`config.mk`:
```
export PLATFORM = asap7
export DESIGN_NAME = i2c_line_filter
export DESIGN_NICKNAME = d
export VERILOG_FILES = /design/src/rtl/i2c_line_filter.sv
export SDC_FILE = /design/constraint.sdc
export NUM_CORES = 1
export LEC_CHECK = 0
export ABC_AREA = 1
export BUFFER_PORTS_ARGS = -buffer_cell BUFx3_ASAP7_75t_R
export CAP_MARGIN = 20
export CORE_MARGIN = 1
export CORE_UTILIZATION = 53
export CORNER = BC
export CTS_CLUSTER_SIZE = 14
export DETAILED_ROUTE_END_ITERATION = 8
export PLACE_DENSITY_LB_ADDON = 0.1
export SETUP_SLACK_MARGIN = 30.0
export SYNTH_ARGS = -nofsm -noshare
export SYNTH_HDL_FRONTEND = slang
export SYNTH_HIERARCHICAL = 1
export SYNTH_MINIMUM_KEEP_SIZE = 0
export SYNTH_SLANG_ARGS = --single-unit
```
`constraint.sdc`:
```
# times in ps, capacitances in fF
create_clock -name core_clk -period 130 [get_ports core_clk]
set_input_delay 13 -clock core_clk [delete_from_list [all_inputs] [get_ports core_clk]]
set_output_delay 13 -clock core_clk [all_outputs]
set_load 1 [all_outputs]
```
`src/rtl/i2c_line_filter.sv`:
```
// i2c_line_filter: SCL/SDA input conditioning.
// Each line is synchronised to core_clk and then glitch-filtered. The filtered
// lines drive SCL edge strobes, START/STOP/repeated-START detection and a
// bus-busy flag.
// Optional feature macro: I2C_FILTER_ARB_LOST_EN (sticky arbitration-lost flag).
// With the macro undefined, arb_lost is tied low and sda_drv/arb_clr are ignored.

// Per-line synchroniser plus stability filter.
module i2c_line_filter_ch #(
  parameter int SYNC_STAGES = 2,
  parameter int FILTER_LEN  = 4,
  parameter int CNT_W       = 3
) (
  input  logic core_clk,
  input  logic rst_n,
  input  logic pad,
  output logic filt
);

  localparam logic [CNT_W-1:0] CNT_LAST = CNT_W'(FILTER_LEN - 1);

  logic [SYNC_STAGES-1:0] sync;
  logic [CNT_W-1:0]       cnt;
  logic                   s;

  assign s = sync[SYNC_STAGES-1];

  // Synchroniser chain; resets to 1 so an idle bus reads as released.
  always_ff @(posedge core_clk or negedge rst_n) begin
    if (!rst_n) sync <= '1;
    else        sync <= {sync[SYNC_STAGES-2:0], pad};
  end

  // Only FILTER_LEN consecutive disagreeing samples move the filtered level.
  // The >= compare keeps the counter from wrapping if parameters are odd.
  always_ff @(posedge core_clk or negedge rst_n) begin
    if (!rst_n) begin
      filt <= 1'b1;
      cnt  <= '0;
    end else if (s == filt) begin
      cnt  <= '0;
    end else if (cnt >= CNT_LAST) begin
      filt <= s;
      cnt  <= '0;
    end else begin
      cnt  <= cnt + 1'b1;
    end
  end

endmodule

module i2c_line_filter #(
  parameter int SYNC_STAGES = 2,
  parameter int FILTER_LEN  = 4,
  parameter int CNT_W       = 3
) (
  input  logic core_clk,
  input  logic rst_n,
  input  logic scl_pad,
  input  logic sda_pad,
  input  logic sda_drv,
  input  logic arb_clr,
  output logic scl_f,
  output logic sda_f,
  output logic scl_rise,
  output logic scl_fall,
  output logic start_det,
  output logic rstart_det,
  output logic stop_det,
  output logic bus_busy,
  output logic arb_lost
);

  localparam int NUM_LINES = 2;  // [0] = SCL, [1] = SDA

  typedef enum logic {IDLE, BUSY} bus_st_t;

  logic [NUM_LINES-1:0] pads;
  logic [NUM_LINES-1:0] filt;
  logic                 scl_q, sda_q;
  logic                 start_c, stop_c;
  bus_st_t              state;

  assign pads  = {sda_pad, scl_pad};
  assign scl_f = filt[0];
  assign sda_f = filt[1];

  for (genvar g = 0; g < NUM_LINES; g++) begin : g_line
    i2c_line_filter_ch #(
      .SYNC_STAGES (SYNC_STAGES),
      .FILTER_LEN  (FILTER_LEN),
      .CNT_W       (CNT_W)
    ) u_ch (
      .core_clk (core_clk),
      .rst_n    (rst_n),
      .pad      (pads[g]),
      .filt     (filt[g])
    );
  end

  // SDA edge while SCL has been high for at least two cycles. An SCL edge in
  // the same cycle breaks scl_q == scl_f, so coincident edges are ignored.
  always_comb begin
    start_c = scl_f & scl_q & sda_q & ~sda_f;
    stop_c  = scl_f & scl_q & ~sda_q & sda_f;
  end

  // Delayed copies of the filtered lines and registered SCL edge strobes.
  always_ff @(posedge core_clk or negedge rst_n) begin
    if (!rst_n) begin
      scl_q    <= 1'b1;
      sda_q    <= 1'b1;
      scl_rise <= 1'b0;
      scl_fall <= 1'b0;
    end else begin
      scl_q    <= scl_f;
      sda_q    <= sda_f;
      scl_rise <= scl_f & ~scl_q;
      scl_fall <= ~scl_f & scl_q;
    end
  end

  // Bus state tracking with registered START/STOP strobes.
  always_ff @(posedge core_clk or negedge rst_n) begin
    if (!rst_n) begin
      state      <= IDLE;
      start_det  <= 1'b0;
      rstart_det <= 1'b0;
      stop_det   <= 1'b0;
    end else begin
      start_det  <= 1'b0;
      rstart_det <= 1'b0;
      stop_det   <= 1'b0;
      case (state)
        IDLE: begin
          if (start_c) begin
            state     <= BUSY;
            start_det <= 1'b1;
          end else if (stop_c) begin
            stop_det  <= 1'b1;
          end
        end
        BUSY: begin
          if (start_c) begin
            start_det  <= 1'b1;
            rstart_det <= 1'b1;
          end else if (stop_c) begin
            state    <= IDLE;
            stop_det <= 1'b1;
          end
        end
        default: state <= IDLE;
      endcase
    end
  end

  assign bus_busy = (state == BUSY);

`ifdef I2C_FILTER_ARB_LOST_EN
  // Sticky arbitration loss: we released SDA but sampled it low on an SCL
  // rise. A clear request outranks a set in the same cycle.
  always_ff @(posedge core_clk or negedge rst_n) begin
    if (!rst_n)                                           arb_lost <= 1'b0;
    else if (arb_clr || stop_det)                         arb_lost <= 1'b0;
    else if (scl_rise && bus_busy && sda_drv && !sda_f)   arb_lost <= 1'b1;
  end
`else
  logic unused_arb;
  assign unused_arb = &{1'b0, sda_drv, arb_clr};
  assign arb_lost   = 1'b0;
`endif

endmodule

```
* Word level (Yosys, flattened, before mapping) *
Index checks and enable logic that the tools add are counted.

word-level totals
  flip-flop bits (word level) = 20
  input port bits = 6

cells by class
  add/sub/neg operators = 2
  order comparisons = 2
  equality and inequality tests = 2
  muxes and demuxes = 11
  bitwise operators = 14
  reduce and logical (&&, ||, !) cells = 2

operators by type and width
  cell                                                  number
  2-to-1 mux 3 bit                                      4
  bitwise AND 1 bit                                     7
  inverter 1 bit                                        7
  adder 3 x 1 -> 3 bit (second input constant)          2
  >= comparator 3 x 2 -> 1 bit (second input constant)  2
  2-to-1 mux 1 bit                                      6
  AND reduction 2 bit                                   2
  == test 1 bit                                         2
  one-hot mux 1 bit (2 select lines)                    1

* Logic depth before layout (Yosys ltp) *
Gate-level depths: netlist of the first run.

  word-level depth = 6
  depth in mapped cells = 5

* By module *
Netlist of the first run, hierarchy kept.

modules (own cells, without submodules)
  module              times used  cells an instance  area an instance (um^2)
  i2c_line_filter_ch  2           18                 3.222
  i2c_line_filter     1           31                 4.899

* Worst setup path after synthesis of the first run *
No wires, ideal clock.

  kind = reg2reg
  from = register g_line[0].u_ch.filt
  to = register rstart_det
  library setup time = 14.8 ps
  arrival time = 103.6 ps
  required time = 115.2 ps
  path slack = 11.6 ps
  cell stages (with the launch flop) = 5
  buffers on the path = 0
  clock period less this slack = 118.4 ps
  cells stage by stage = DFFASRHQNx1 INVx3 INVx2 NOR2x2 AND3x2

between the ends
  word-level cells in the longest chain between the ends = 5

RTL lines
  item                            RTL line  source
  from (decl)                     17        output logic filt
  from (signal assigned)          43        filt <= s;
  bitwise AND 1 bit (3 in a row)  104       start_c = scl_f & scl_q & sda_q & ~sda_f;
  2-to-1 mux 1 bit                144       if (start_c) begin
  2-to-1 mux 1 bit                134       case (state)
  to (signal assigned)            128       rstart_det <= 1'b0;
  to (signal assigned)            132       rstart_det <= 1'b0;
  to (signal assigned)            146       rstart_det <= 1'b1;
  to (decl)                       68        output logic rstart_det,

Every way passes these cells.
A chain may end at the register's enable or synchronous reset.

* Worst setup path in the final report of the first run *
  from = register g_line[0].u_ch.filt
  to = output scl_f

RTL lines
  item       RTL line  source
  to (decl)  63        output logic scl_f,

No word-level cell between the ends.

==> results of run 1 <==
## metrics by stage
step,setup WS [ps],power [W]
after floorplan,11.93,0.0005587
after global placement,15.07,0.0006275
after detailed placement,14.47,0.0006352
after CTS,1.772,0.0008195
after global routing,-2.936,0.0008501
final,1.651,0.0008221
## per-layer routing
layer | share of wire [%] | up-vias
M4 | 9.9 | 5
M2 | 29 | 327
M5 | 4.2 | 0
M3 | 56 | 23
M7 | 0 | -
M6 | 0 | 0
M1 | - | 250
## cell families after synthesis
family,Yosys count,synth area share [%]
AND/OR/NAND/NOR,21,21.08
buffers and inverters,17,7.969
AO/OA/AOI/OAI,3,3.085
XOR/XNOR,4,6.170
other,4,1.542
flip-flops,18,60.15
## where the power goes
part           switching, W  internal [W]  leakage, nW  total [W]
logic              0.000186      0.000216         4.99   0.000402
registers         0.0000726      0.000258         2.00   0.000330
clock network     0.0000582     0.0000316        0.130  0.0000898
total              0.000317      0.000505         7.12   0.000822
## final cells by class
class / instances / area, um2 / area share [%]
tie: 19 / 0.8311 / 5.273
multi-input combinational: 28 / 3.499 / 22.20
sequential: 18 / 6.823 / 43.29
timing repair buffer: 28 / 2.624 / 16.65
tap: 32 / 0.9331 / 5.920
clock buffer: 3 / 0.2187 / 1.388
inverter: 16 / 0.8311 / 5.273
## worst max path at each step
stage | depth (start not counted) | end | slack (ps) | startpoint
6_report | 3 | scl_f | 2 | g_line[0].u_ch/filt$_DFFE_PN1P_
5_1_grt | 3 | scl_f | -3 | g_line[0].u_ch/filt$_DFFE_PN1P_
4_1_cts | 3 | scl_f | 2 | g_line[0].u_ch/filt$_DFFE_PN1P_
3_5_place_dp | 4 | bus_busy$_DFF_PN0_ | 14 | g_line[1].u_ch/filt$_DFFE_PN1P_
3_3_place_gp | 4 | bus_busy$_DFF_PN0_ | 15 | g_line[1].u_ch/filt$_DFFE_PN1P_
2_1_floorplan | 4 | rstart_det$_DFF_PN0_ | 12 | g_line[0].u_ch/filt$_DFFE_PN1P_
## registers in the layout, indices dropped and copies added, names as in the netlist
name and flops:
g_line.u_ch/cnt 4, g_line.u_ch/sync 4, g_line.u_ch/filt 2, bus_busy 1, rstart_det 1, scl_fall 1
scl_q 1, scl_rise 1, sda_q 1, start_det 1, stop_det 1
## what timing repair did
item / in CTS / in global routing
cloned: 0 / 0
pin swaps: 3 / 0
setup buffers: 8 / 0
gates resized for setup: 5 / 1
endpoints found under the hold margin: 20 / 1
hold buffers: 7 / 1
endpoints found under the setup margin: 20 / 21
## synth_stat cells (2+ instances only)
cell	n	area [um2]
OAI21x1_ASAP7_75t_R	3	0.3499
INVx1_ASAP7_75t_R	11	0.4811
NAND2x1_ASAP7_75t_R	4	0.3499
XNOR2x1_ASAP7_75t_R	4	0.6998
INVx2_ASAP7_75t_R	2	0.1166
NAND2x2_ASAP7_75t_R	3	0.4374
AND2x2_ASAP7_75t_R	2	0.1750
TIEHIx1_ASAP7_75t_R	3	0.1312
INVx3_ASAP7_75t_R	2	0.1458
NOR2x2_ASAP7_75t_R	5	0.7290
DFFASRHQNx1_ASAP7_75t_R	18	6.823
NOR2x1_ASAP7_75t_R	5	0.4374
## tightest hold or removal path: cells and delay by family
| family | cells | cell delay [ps] |
|---|---|---|
| buffers and inverters | 3 | 53 |
==> summary by stage, run 1 <==
Timing
The setup clock skew after layout is 2.061 ps. The worst path uses 98.73% of the clock period. The upper clock frequency limit is 7791 MHz. The setup-violating endpoint count in the final report is 0. The final max-slew violation count was 0. Final hold analysis gives a worst-case slack of 8.841 ps.

Setup repair after global routing could not meet its margin everywhere. Counting I/O delays and the setup requirement, the final critical path takes 128.3 ps. The worst relative slew slack is 79.82%. Summed over all failing endpoints, the final setup total negative slack is 0 ps. For the pin with the worst max-slew slack, the measured transition is 64.57 ps. The number of hold violations in the final report is 0.

Cells and area
The repair_antennas step left the layout with diodes totalling 0. The post-layout utilization of the core is 79.49%. Summing all non-filler instances in the final layout gives an area of 15.76 um2.

The share of layout cells above drive strength 1 is 42.86%. The count of cells in the finished layout, fillers not included, comes to 144. In the layout the commonest cells are DFFASRHQNx1_ASAP7_75t_R, TIEHIx1_ASAP7_75t_R, BUFx3_ASAP7_75t_R. The final layout contains 120 nets. The area growth from synthesis to layout is 38.95%. The count of filler cells inserted in the layout is 96.

Status
The run finished with clean final reports.

Routing
The iteration-0 DRC count of the detailed router is 2. The M4 routed wirelength is 14 um. In the final routing, the length of wire on M2 measures 41 um. The wire length after detailed routing is 142 um. Detailed routing inserted a total of 605 vias. The detailed-router iteration count before antenna repair is 2.

Once detail routing completed, the nets flagged for antenna violations numbered 0. The final routed DRC violation total is 0. In the detailed route, the total length drawn on M3 is 80 um.

After detailed routing, the average wire length per cell comes to 0.9861 um. In the routed layout, each cell is associated on average with a via count of 4.201.

Global route
The via count of the first global-routing pass is 657. Global routing used 11.15% of the available M3 tracks. For this run, global-route usage on M4 was measured as 2.353%. The first global-routing pass estimated 258 um of wire. Global routing consumed, on the M2 layer, 7.636% of the routing resources. The maximum number of pins on one net before global-route repair is 19. Global routing finished with a remaining overflow of 0. The combined global-route utilization of all metal layers is 4.876%. The most crowded layer after global routing is M3.

Floorplanning
Row generation in the floorplan step produced 16 rows. The die is 6.626 um wide. For this design the top-level I/O count stands at 15. The total die area is 43.90 um2. The area of the placeable core is 19.83 um2. The die height is 6.626 um. The starting utilization of the core area is 57.20%.

Setup path
The top cell family by delay on the critical path is flip-flops. The cell repeated most along the worst path is BUFx6f_ASAP7_75t_R. The launching element type of the critical path is a register. STA classifies the critical path endpoint as a primary output. Traced cell by cell, the critical path runs through INVx3 -> BUFx6f -> BUFx6f.

The critical path contains buffers and inverters numbering 3 combined. The cell with the largest stage delay on the worst path is DFFASRHQNx1_ASAP7_75t_R. The classification of the worst setup path is reg -> out. The critical-path maximum fanout is 2. The endpoint identified for the worst register-to-register timing path is bus_busy$_DFF_PN0_. Measured in cells, the most critical reg-to-reg path has a length of 5. At the worst endpoint, the required time is 117 ps. For the worst setup path, the data arrival time is 115 ps.

The slack of the worst reg-to-reg path is 5 ps. In this run the critical register-to-register path is launched from g_line[1].u_ch/filt$_DFFE_PN1P_. For this run, the slowest stage of the critical path takes 51 ps.

Synthesis
The netlist uses 17 different library cells. Counting every instance in the synthesized netlist gives 67. The synthesized design contains 18 register bits. The mapped netlist covers 11.34 um2. Counting flops with an async set or reset pin after synthesis yields a share of 100.0%. The primary flip-flop cell chosen by synthesis mapping is DFFASRHQNx1_ASAP7_75t_R. The per-instance average area after synthesis is 0.1693 um2. The count of synthesis-stage warnings from yosys is 34. The register area share after synthesis is 60.15%.

CTS
TritonCTS built the clock tree. The maximum buffer depth of the clock tree is 2. After clock tree synthesis, the clock-pin slew on the worst setup and hold paths is 21 ps. The cell sitting at the root of the clock tree is a BUFx2_ASAP7_75t_R. The number of levels in the clock H-tree is 1. The CTS sink count is 18. The total clock buffers created by CTS is 3. The worst-skew pair later-pin latency is 32 ps.

Placed design
Input and output buffers added on the ports amount to 11. The placer congestion estimate is 0.4612. The number of placed cells counting well taps is 125.

The wire-length estimate of the detail-placed layout is 105.9 um. The instance area at placement is 13.91 um2.

Power and ir drop
Across the VDD grid, the largest voltage drop is 15850 uV. The leakage power figure is 7.116 nW. The power density over the cells is 52160 nW/um2.

Run
The count of max-cap constraint violations is 0.

Worst hold path
In this run the worst hold path is classified as in -> async.
Power figures use the tool's default switching activity.
==> inputs of run 2 (changes only) <==
Settings changed: GPL_TIMING_DRIVEN from default to 0.
==> run 2 against run 1 <==
  * Non-clock buffer count up 3
  * Critical endpoint unchanged
  * Sequential cell count unchanged
  * Register-to-register slack better by 5 ps
  * Largest power group unchanged
==> summary by stage, run 2 (same netlist as run 1, synthesis figures left out) <==
Status
Run status: complete, no violations (unchanged).

CTS
The number of levels in the clock H-tree is 1 (unchanged). The buffer type at the clock tree root is BUFx2_ASAP7_75t_R (unchanged). The worst-skew pair later-pin latency came to 33 ps (was 32 ps). The total clock buffers created by CTS is 3 (unchanged). The maximum buffer depth of the clock tree came to 2 (unchanged). The CTS sink count is 18 (unchanged). The TritonCTS clock tree is built (unchanged). The clock-pin transition on the worst setup and hold timing paths is 23 ps (was 21 ps).

Floorplanning
The row count came to 16 (unchanged). The width of the chip was 6.626 um (unchanged). The area of the placeable core was 19.83 um2 (unchanged). The total I/O pin count is 15 (unchanged). The starting utilization of the core area is 57.20% (unchanged). The total die area was 43.90 um2 (unchanged).

The die height is 6.626 um (unchanged).

Power and ir drop
The switching share of power came to 37.61% (was 38.56%). The power density over the cells came to 54980 nW/um2 (was 52160 nW/um2). The combinational cell fraction of total power is 48.8% (was 48.9%). The worst ir drop on vdd is 20330 uV (was 15850 uV). The leakage power figure was 7.826 nW (was 7.116 nW). The internal cell power is 0.0005652 W (was 0.0005051 W). The switching power total is 0.0003407 W (was 0.0003170 W). The clock network power share is 14.2% (was 10.9%).

The total power came to 0.0009058 W (was 0.0008221 W). The sequential group share of total power is 37.0% (was 40.2%).

Global route
The via count of the first global-routing pass is 663 (was 657). The maximum number of pins on one net before global-route repair is 19 (unchanged). The final global-route overflow total is 0 (unchanged). The first-pass GRT wire length is 258 um (unchanged). The combined global-route utilization of all metal layers was 4.670% (was 4.876%).

Cells and area
The post-synthesis to final-layout area growth was 45.25% (was 38.95%). The count of filler cells inserted in the layout is 76 (was 96). The number of standard cells in the layout, taps in and fillers out was 148 (was 144). The summed area of non-filler cells in the final layout is 16.48 um2 (was 15.76 um2).

Largest registers in the final layout: g_line.u_ch/cnt (4), g_line.u_ch/sync (4), g_line.u_ch/filt (2) (unchanged). The layout net count was 123 (was 120). The share of layout cells above drive strength 1 is 47.41% (was 42.86%). Most frequent cells in the layout: DFFASRHQNx1_ASAP7_75t_R, TIEHIx1_ASAP7_75t_R, BUFx3_ASAP7_75t_R (unchanged). The number of diodes is 0 (unchanged).

Timing
The total negative setup slack came to 0 ps (unchanged). The upper clock frequency limit was 7985 MHz (was 7791 MHz). The clock period minus final worst setup slack is 125.2 ps (was 128.3 ps). The final max-slew violation count came to 0 (unchanged). The number of hold violations in the final report is 0 (unchanged).

The ratio of final minimum period to clock period is 96.33% (was 98.73%). The setup-violating endpoint count in the final report came to 0 (unchanged). RSZ-0062 raised after global routing: yes (unchanged). The least setup slack across all paths after layout is 4.767 ps (was 1.651 ps). The slew of the pin with the lowest slew margin was 65.73 ps (was 64.57 ps). The worst relative slew slack is 79.46% (was 79.82%).

The setup clock skew after layout is 2.982 ps (was 2.061 ps).

Placed design
The detailed-placement wirelength estimate is 96.90 um (was 105.9 um). The quantity of I/O buffers inserted on ports was 11 (unchanged). The placer congestion estimate came to 0.4608 (was 0.4612). The number of placed cells counting well taps is 125 (unchanged). The instance area at placement is 13.89 um2 (was 13.91 um2). The minimum setup slack after placement is 8.939 ps (was 14.47 ps).

Routing
The wire length after detailed routing came to 145 um (was 142 um). The routed length per instance is 0.9797 um (was 0.9861 um). The final routed DRC violation total was 0 (unchanged).

The detailed-router iteration count before antenna repair is 2 (unchanged). The iteration-0 DRC count of the detailed router is 5 (was 2). The total number of vias is 639 (was 605). The number of routed nets with antenna violations is 0 (unchanged).

The detailed-route vias per instance is 4.318 (was 4.201).

Setup path
The classification of the worst setup path is reg -> out (unchanged). The type of destination of the critical path was a primary output (unchanged). The launching element type of the critical path is a register (unchanged). The data required time at the worst endpoint is 117 ps (about the same). The critical-path maximum fanout is 4 (was 2). The data arrival time of the critical path came to 112 ps (was 115 ps).

Run
The count of max-cap constraint violations is 0 (unchanged).

Worst hold path
The kind of path behind the tightest hold check is in -> async (unchanged).
[run 2: per-layer routing]
layer / part of all wire (%) / up-vias / routed length, um / track usage [%]
M6: 0 / 0 / 0 / 0
M3: 49 / 36 / 71 / 9.207
M4: 13 / 5 / 19 / 2.647
M1: - / 258 / - / -
M7: 0 / - / 0 / 0
M5: 4.1 / 0 / 6 / 1.807
M2: 32 / 340 / 47 / 9.455
[run 2: layout make-up]
type	count	area (um2)	share of cell area (%)
tie cells	19	0.8311	5.044
clock buffers	4	0.3937	2.389
repair buffers	30	2.858	17.35
well taps	32	0.9331	5.664
multi-input cells	28	3.732	22.65
flip-flops and latches	18	6.823	41.42
plain buffers	1	0.07290	0.4425
inverters	16	0.8311	5.044
[run 2: stage by stage]
step                hold WS [ps]  utilization, %
CTS                        7.339           80.44
floorplan                 -12.79               -
global placement           13.19           70.07
global route               7.004           83.09
detailed placement         13.24           70.07
finish                     7.265           83.09
[run 2: path summary, 6_finish.rpt]
kind                                                    end  depth (start not counted)                             start  slack (ps)
hold / removal              g_line[0].u_ch/cnt[0]$_DFF_PN0_                          3                             rst_n           7
setup / recovery                                      scl_f                          2   g_line[0].u_ch/filt$_DFFE_PN1P_           5
max in group asynchronous   g_line[1].u_ch/filt$_DFFE_PN1P_                          3                             rst_n          87
setup reg to reg            g_line[0].u_ch/filt$_DFFE_PN1P_                          5   g_line[0].u_ch/filt$_DFFE_PN1P_          10
hold reg to reg            g_line[1].u_ch/sync[1]$_DFF_PN1_                          1  g_line[1].u_ch/sync[0]$_DFF_PN1_          31
min in group core_clk      g_line[0].u_ch/sync[0]$_DFF_PN1_                          4                           scl_pad          11
[run 2: critical path, stage by stage, from the launching register on]
cell and delay, ps:
DFFASRHQNx1_ASAP7_75t_R 52, INVx3_ASAP7_75t_R 13, BUFx3_ASAP7_75t_R 14
[run 2: repair_timing]
item,in CTS,in global routing
gates resized for setup,5,7
hold endpoints to repair,20,0
pin swaps,4,1
setup buffers,9,2
hold buffers,8,0
setup endpoints to repair,18,20
[run 2: power by group through the flow]
stage	logic (W)	clock network, W	registers, W
floorplan	0.000225	0	0.000334
global placement	0.000284	0	0.000337
detailed placement	0.000287	0	0.000339
CTS	0.000393	0.000131	0.000331
global route	0.000459	0.000136	0.000339
finish	0.000442	0.000129	0.000335
==> inputs of run 3 (changes only) <==
Settings changed: PLACE_DENSITY from default to 0.74, PLACE_DENSITY_LB_ADDON 0.1 to default.
==> run 3 against run 2 <==
  * Global-route usage rose by 0.19 points
  * Non-clock buffer count fell by 2
  * Register-to-register slack got worse by 2 ps
  * Worst hold slack improved by 1.9 ps
  * Clock skew is 0.56 ps lower
  * Core utilization fell by 2.6 points
  * Largest cell class unchanged
  * Sequential share of layout area grew 1.4 points
  * Fmax shrank 0.28%
  * Die area stayed put
  * Highest routed layer unchanged
  * Critical path type unchanged
  * Total power decreased by 8.1%
  * Via count increased by 0.47%
  * Critical path depth did not move
==> summary by stage, run 3 (same netlist as run 1, synthesis figures left out) <==
Cells and area
The number of diodes was 0 (unchanged). Largest registers in the final layout: g_line.u_ch/cnt (4), g_line.u_ch/sync (4), g_line.u_ch/filt (2) (unchanged). The number of standard cells in the layout, taps in and fillers out was 145 (was 148).

Most frequent cells in the layout: DFFASRHQNx1_ASAP7_75t_R, TIEHIx1_ASAP7_75t_R, BUFx3_ASAP7_75t_R (unchanged). The post-synthesis to final-layout area growth was 40.62% (was 45.25%). The share of layout cells above drive strength 1 is 45.13% (was 47.41%).

The summed area of non-filler cells in the final layout came to 15.95 um2 (was 16.48 um2). The layout net count was 121 (was 123).

Timing
The setup clock skew after layout is 2.419 ps (was 2.982 ps). RSZ-0062 raised after global routing: yes (unchanged). The setup-violating endpoint count in the final report came to 0 (unchanged). The ratio of final minimum period to clock period is 96.60% (was 96.33%). The upper clock frequency limit is 7963 MHz (was 7985 MHz). The number of hold violations in the final report is 0 (unchanged). The final hold slack came to 9.135 ps (was 7.265 ps). The slew of the pin with the lowest slew margin is 68.39 ps (was 65.73 ps).

The total negative setup slack is 0 ps (unchanged). The final max-slew violation count came to 0 (unchanged). The worst relative slew slack came to 78.63% (was 79.46%).

The clock period minus final worst setup slack is 125.6 ps (was 125.2 ps).

Placed design
The instance area at placement is 13.89 um2 (unchanged). The detailed-placement wirelength estimate is 103.5 um (was 96.90 um). The number of placed cells counting well taps is 125 (unchanged). The quantity of I/O buffers inserted on ports is 11 (unchanged). The placer congestion estimate is 0.4622 (was 0.4608).

Floorplanning
The total I/O pin count is 15 (unchanged). The area of the placeable core is 19.83 um2 (unchanged). The total die area is 43.90 um2 (unchanged).

The row count is 16 (unchanged). The starting utilization of the core area is 57.20% (unchanged). The width of the chip is 6.626 um (unchanged). The die height came to 6.626 um (unchanged).

Routing
The total number of vias is 642 (was 639). The final routed DRC violation total was 0 (unchanged). The detailed-route vias per instance was 4.428 (was 4.318).

The routed length per instance is 0.9862 um (was 0.9797 um). The number of routed nets with antenna violations is 0 (unchanged). The M4 routed wirelength came to 14 um (was 19 um). The detailed-routed wire length on M3 is 76 um (was 71 um). The wire length after detailed routing is 143 um (was 145 um). The length of routed wiring on M2 is 45 um (was 47 um). The iteration-0 DRC count of the detailed router came to 10 (was 5). The detailed-router iteration count before antenna repair was 2 (unchanged).

Global route
The maximum number of pins on one net before global-route repair was 19 (unchanged). The via count of the first global-routing pass was 666 (was 663). The final global-route overflow total is 0 (unchanged). The first-pass GRT wire length is 263 um (was 258 um). The combined global-route utilization of all metal layers was 4.858% (was 4.670%).

Worst hold path
The kind of path behind the tightest hold check is in -> async (unchanged).

CTS
The clock-pin transition on the worst setup and hold timing paths is 21 ps (was 23 ps). The buffer type at the clock tree root is BUFx2_ASAP7_75t_R (unchanged). The maximum buffer depth of the clock tree came to 2 (unchanged). The total clock buffers created by CTS is 3 (unchanged).

The number of levels in the clock H-tree came to 1 (unchanged). The TritonCTS clock tree was built (unchanged). The worst-skew pair later-pin latency came to 32 ps (was 33 ps). The CTS sink count was 18 (unchanged).

Setup path
Ordered list of cells on the worst path: INVx3 -> BUFx3 (unchanged). The worst stage delay on the critical path was 52 ps (about the same). The cell with the largest stage delay on the worst path was DFFASRHQNx1_ASAP7_75t_R (unchanged). The launching element type of the critical path is a register (unchanged). The data required time at the worst endpoint is 117 ps (about the same). The data arrival time of the critical path is 113 ps (was 112 ps). The classification of the worst setup path is reg -> out (unchanged).

The type of destination of the critical path was a primary output (unchanged). The critical-path maximum fanout was 5 (was 4).

Status
Run status: complete, no violations (unchanged).

Power and ir drop
The power density over the cells came to 52160 nW/um2 (was 54980 nW/um2). The worst ir drop on vdd is 16740 uV (was 20330 uV). The leakage power figure was 7.328 nW (was 7.826 nW).

The total power is 0.0008320 W (was 0.0009058 W).

Run
The count of max-cap constraint violations is 0 (unchanged).
-- run 3: changes by cell type in the layout (fill, tap and decap cells not counted), sizes merged --
cell and delta:
BUF -3
-- run 3: power breakdown --
| part | total, W | internal, W | switching [W] |
|---|---|---|---|
| combinational | 0.000409 | 0.000217 | 0.000192 |
| sequential | 0.000333 | 0.000258 | 0.0000755 |
| clock | 0.0000898 | 0.0000316 | 0.0000582 |
| total | 0.000832 | 0.000507 | 0.000325 |
-- run 3: final cells by class --
type | count | area, um2
buffer | 1 | 0.07290
clock buffer | 3 | 0.2187
fill | 98 | 3.878
inverter | 16 | 0.8311
multi-input combinational | 28 | 3.674
sequential | 18 | 6.823
tap | 32 | 0.9331
tie | 19 | 0.8311
timing repair buffer | 28 | 2.566
-- run 3: final timing paths --
kind | start | to | slack [ps] | cells past startpoint
min in group core_clk | scl_pad | g_line[0].u_ch/sync[0]$_DFF_PN1_ | 13 | 4
worst max register to register | g_line[0].u_ch/filt$_DFFE_PN1P_ | g_line[0].u_ch/filt$_DFFE_PN1P_ | 8 | 5
worst min-delay path | rst_n | g_line[1].u_ch/cnt[0]$_DFF_PN0_ | 9 | 3
max in group asynchronous | rst_n | scl_q$_DFF_PN1_ | 84 | 3
worst min register to register | g_line[0].u_ch/sync[0]$_DFF_PN1_ | g_line[0].u_ch/sync[1]$_DFF_PN1_ | 29 | 1
worst max-delay path | g_line[0].u_ch/filt$_DFFE_PN1P_ | scl_f | 4 | 2
-- run 3: timing repair --
item | 4_1_cts | 5_1_grt
resized for setup | 2 | 4
setup buffers | 6 | 3
pin swaps | 8 | 3
hold buffers | 7 | 1
gates cloned | 0 | 0
hold endpoints to repair | 20 | 1
setup endpoints to repair | 18 | 19
-- run 3: layer usage --
metal / part of all wire [%] / track usage, % / vias to the layer above
M2: 31 / 8.810 / 357
M1: - / - / 250
M5: 4.2 / 2.711 / 0
M6: 0 / 0 / 0
M4: 9.8 / 2.255 / 6
M7: 0 / 0 / -
M3: 53 / 10.18 / 29
-- run 3: stage by stage --
step / util (%) / setup slack (ps)
floorplan: - / 11.93
global placement: 70.07 / 9.455
detailed placement: 70.07 / 7.484
CTS: 77.28 / 4.230
global route: 80.44 / -1.142
finish: 80.44 / 4.418
-- run 3: worst max-delay path, delay by kind of cell (launching register included) --
family,cells,cell delay [ps]
buffers and inverters,2,29
DFF,1,52
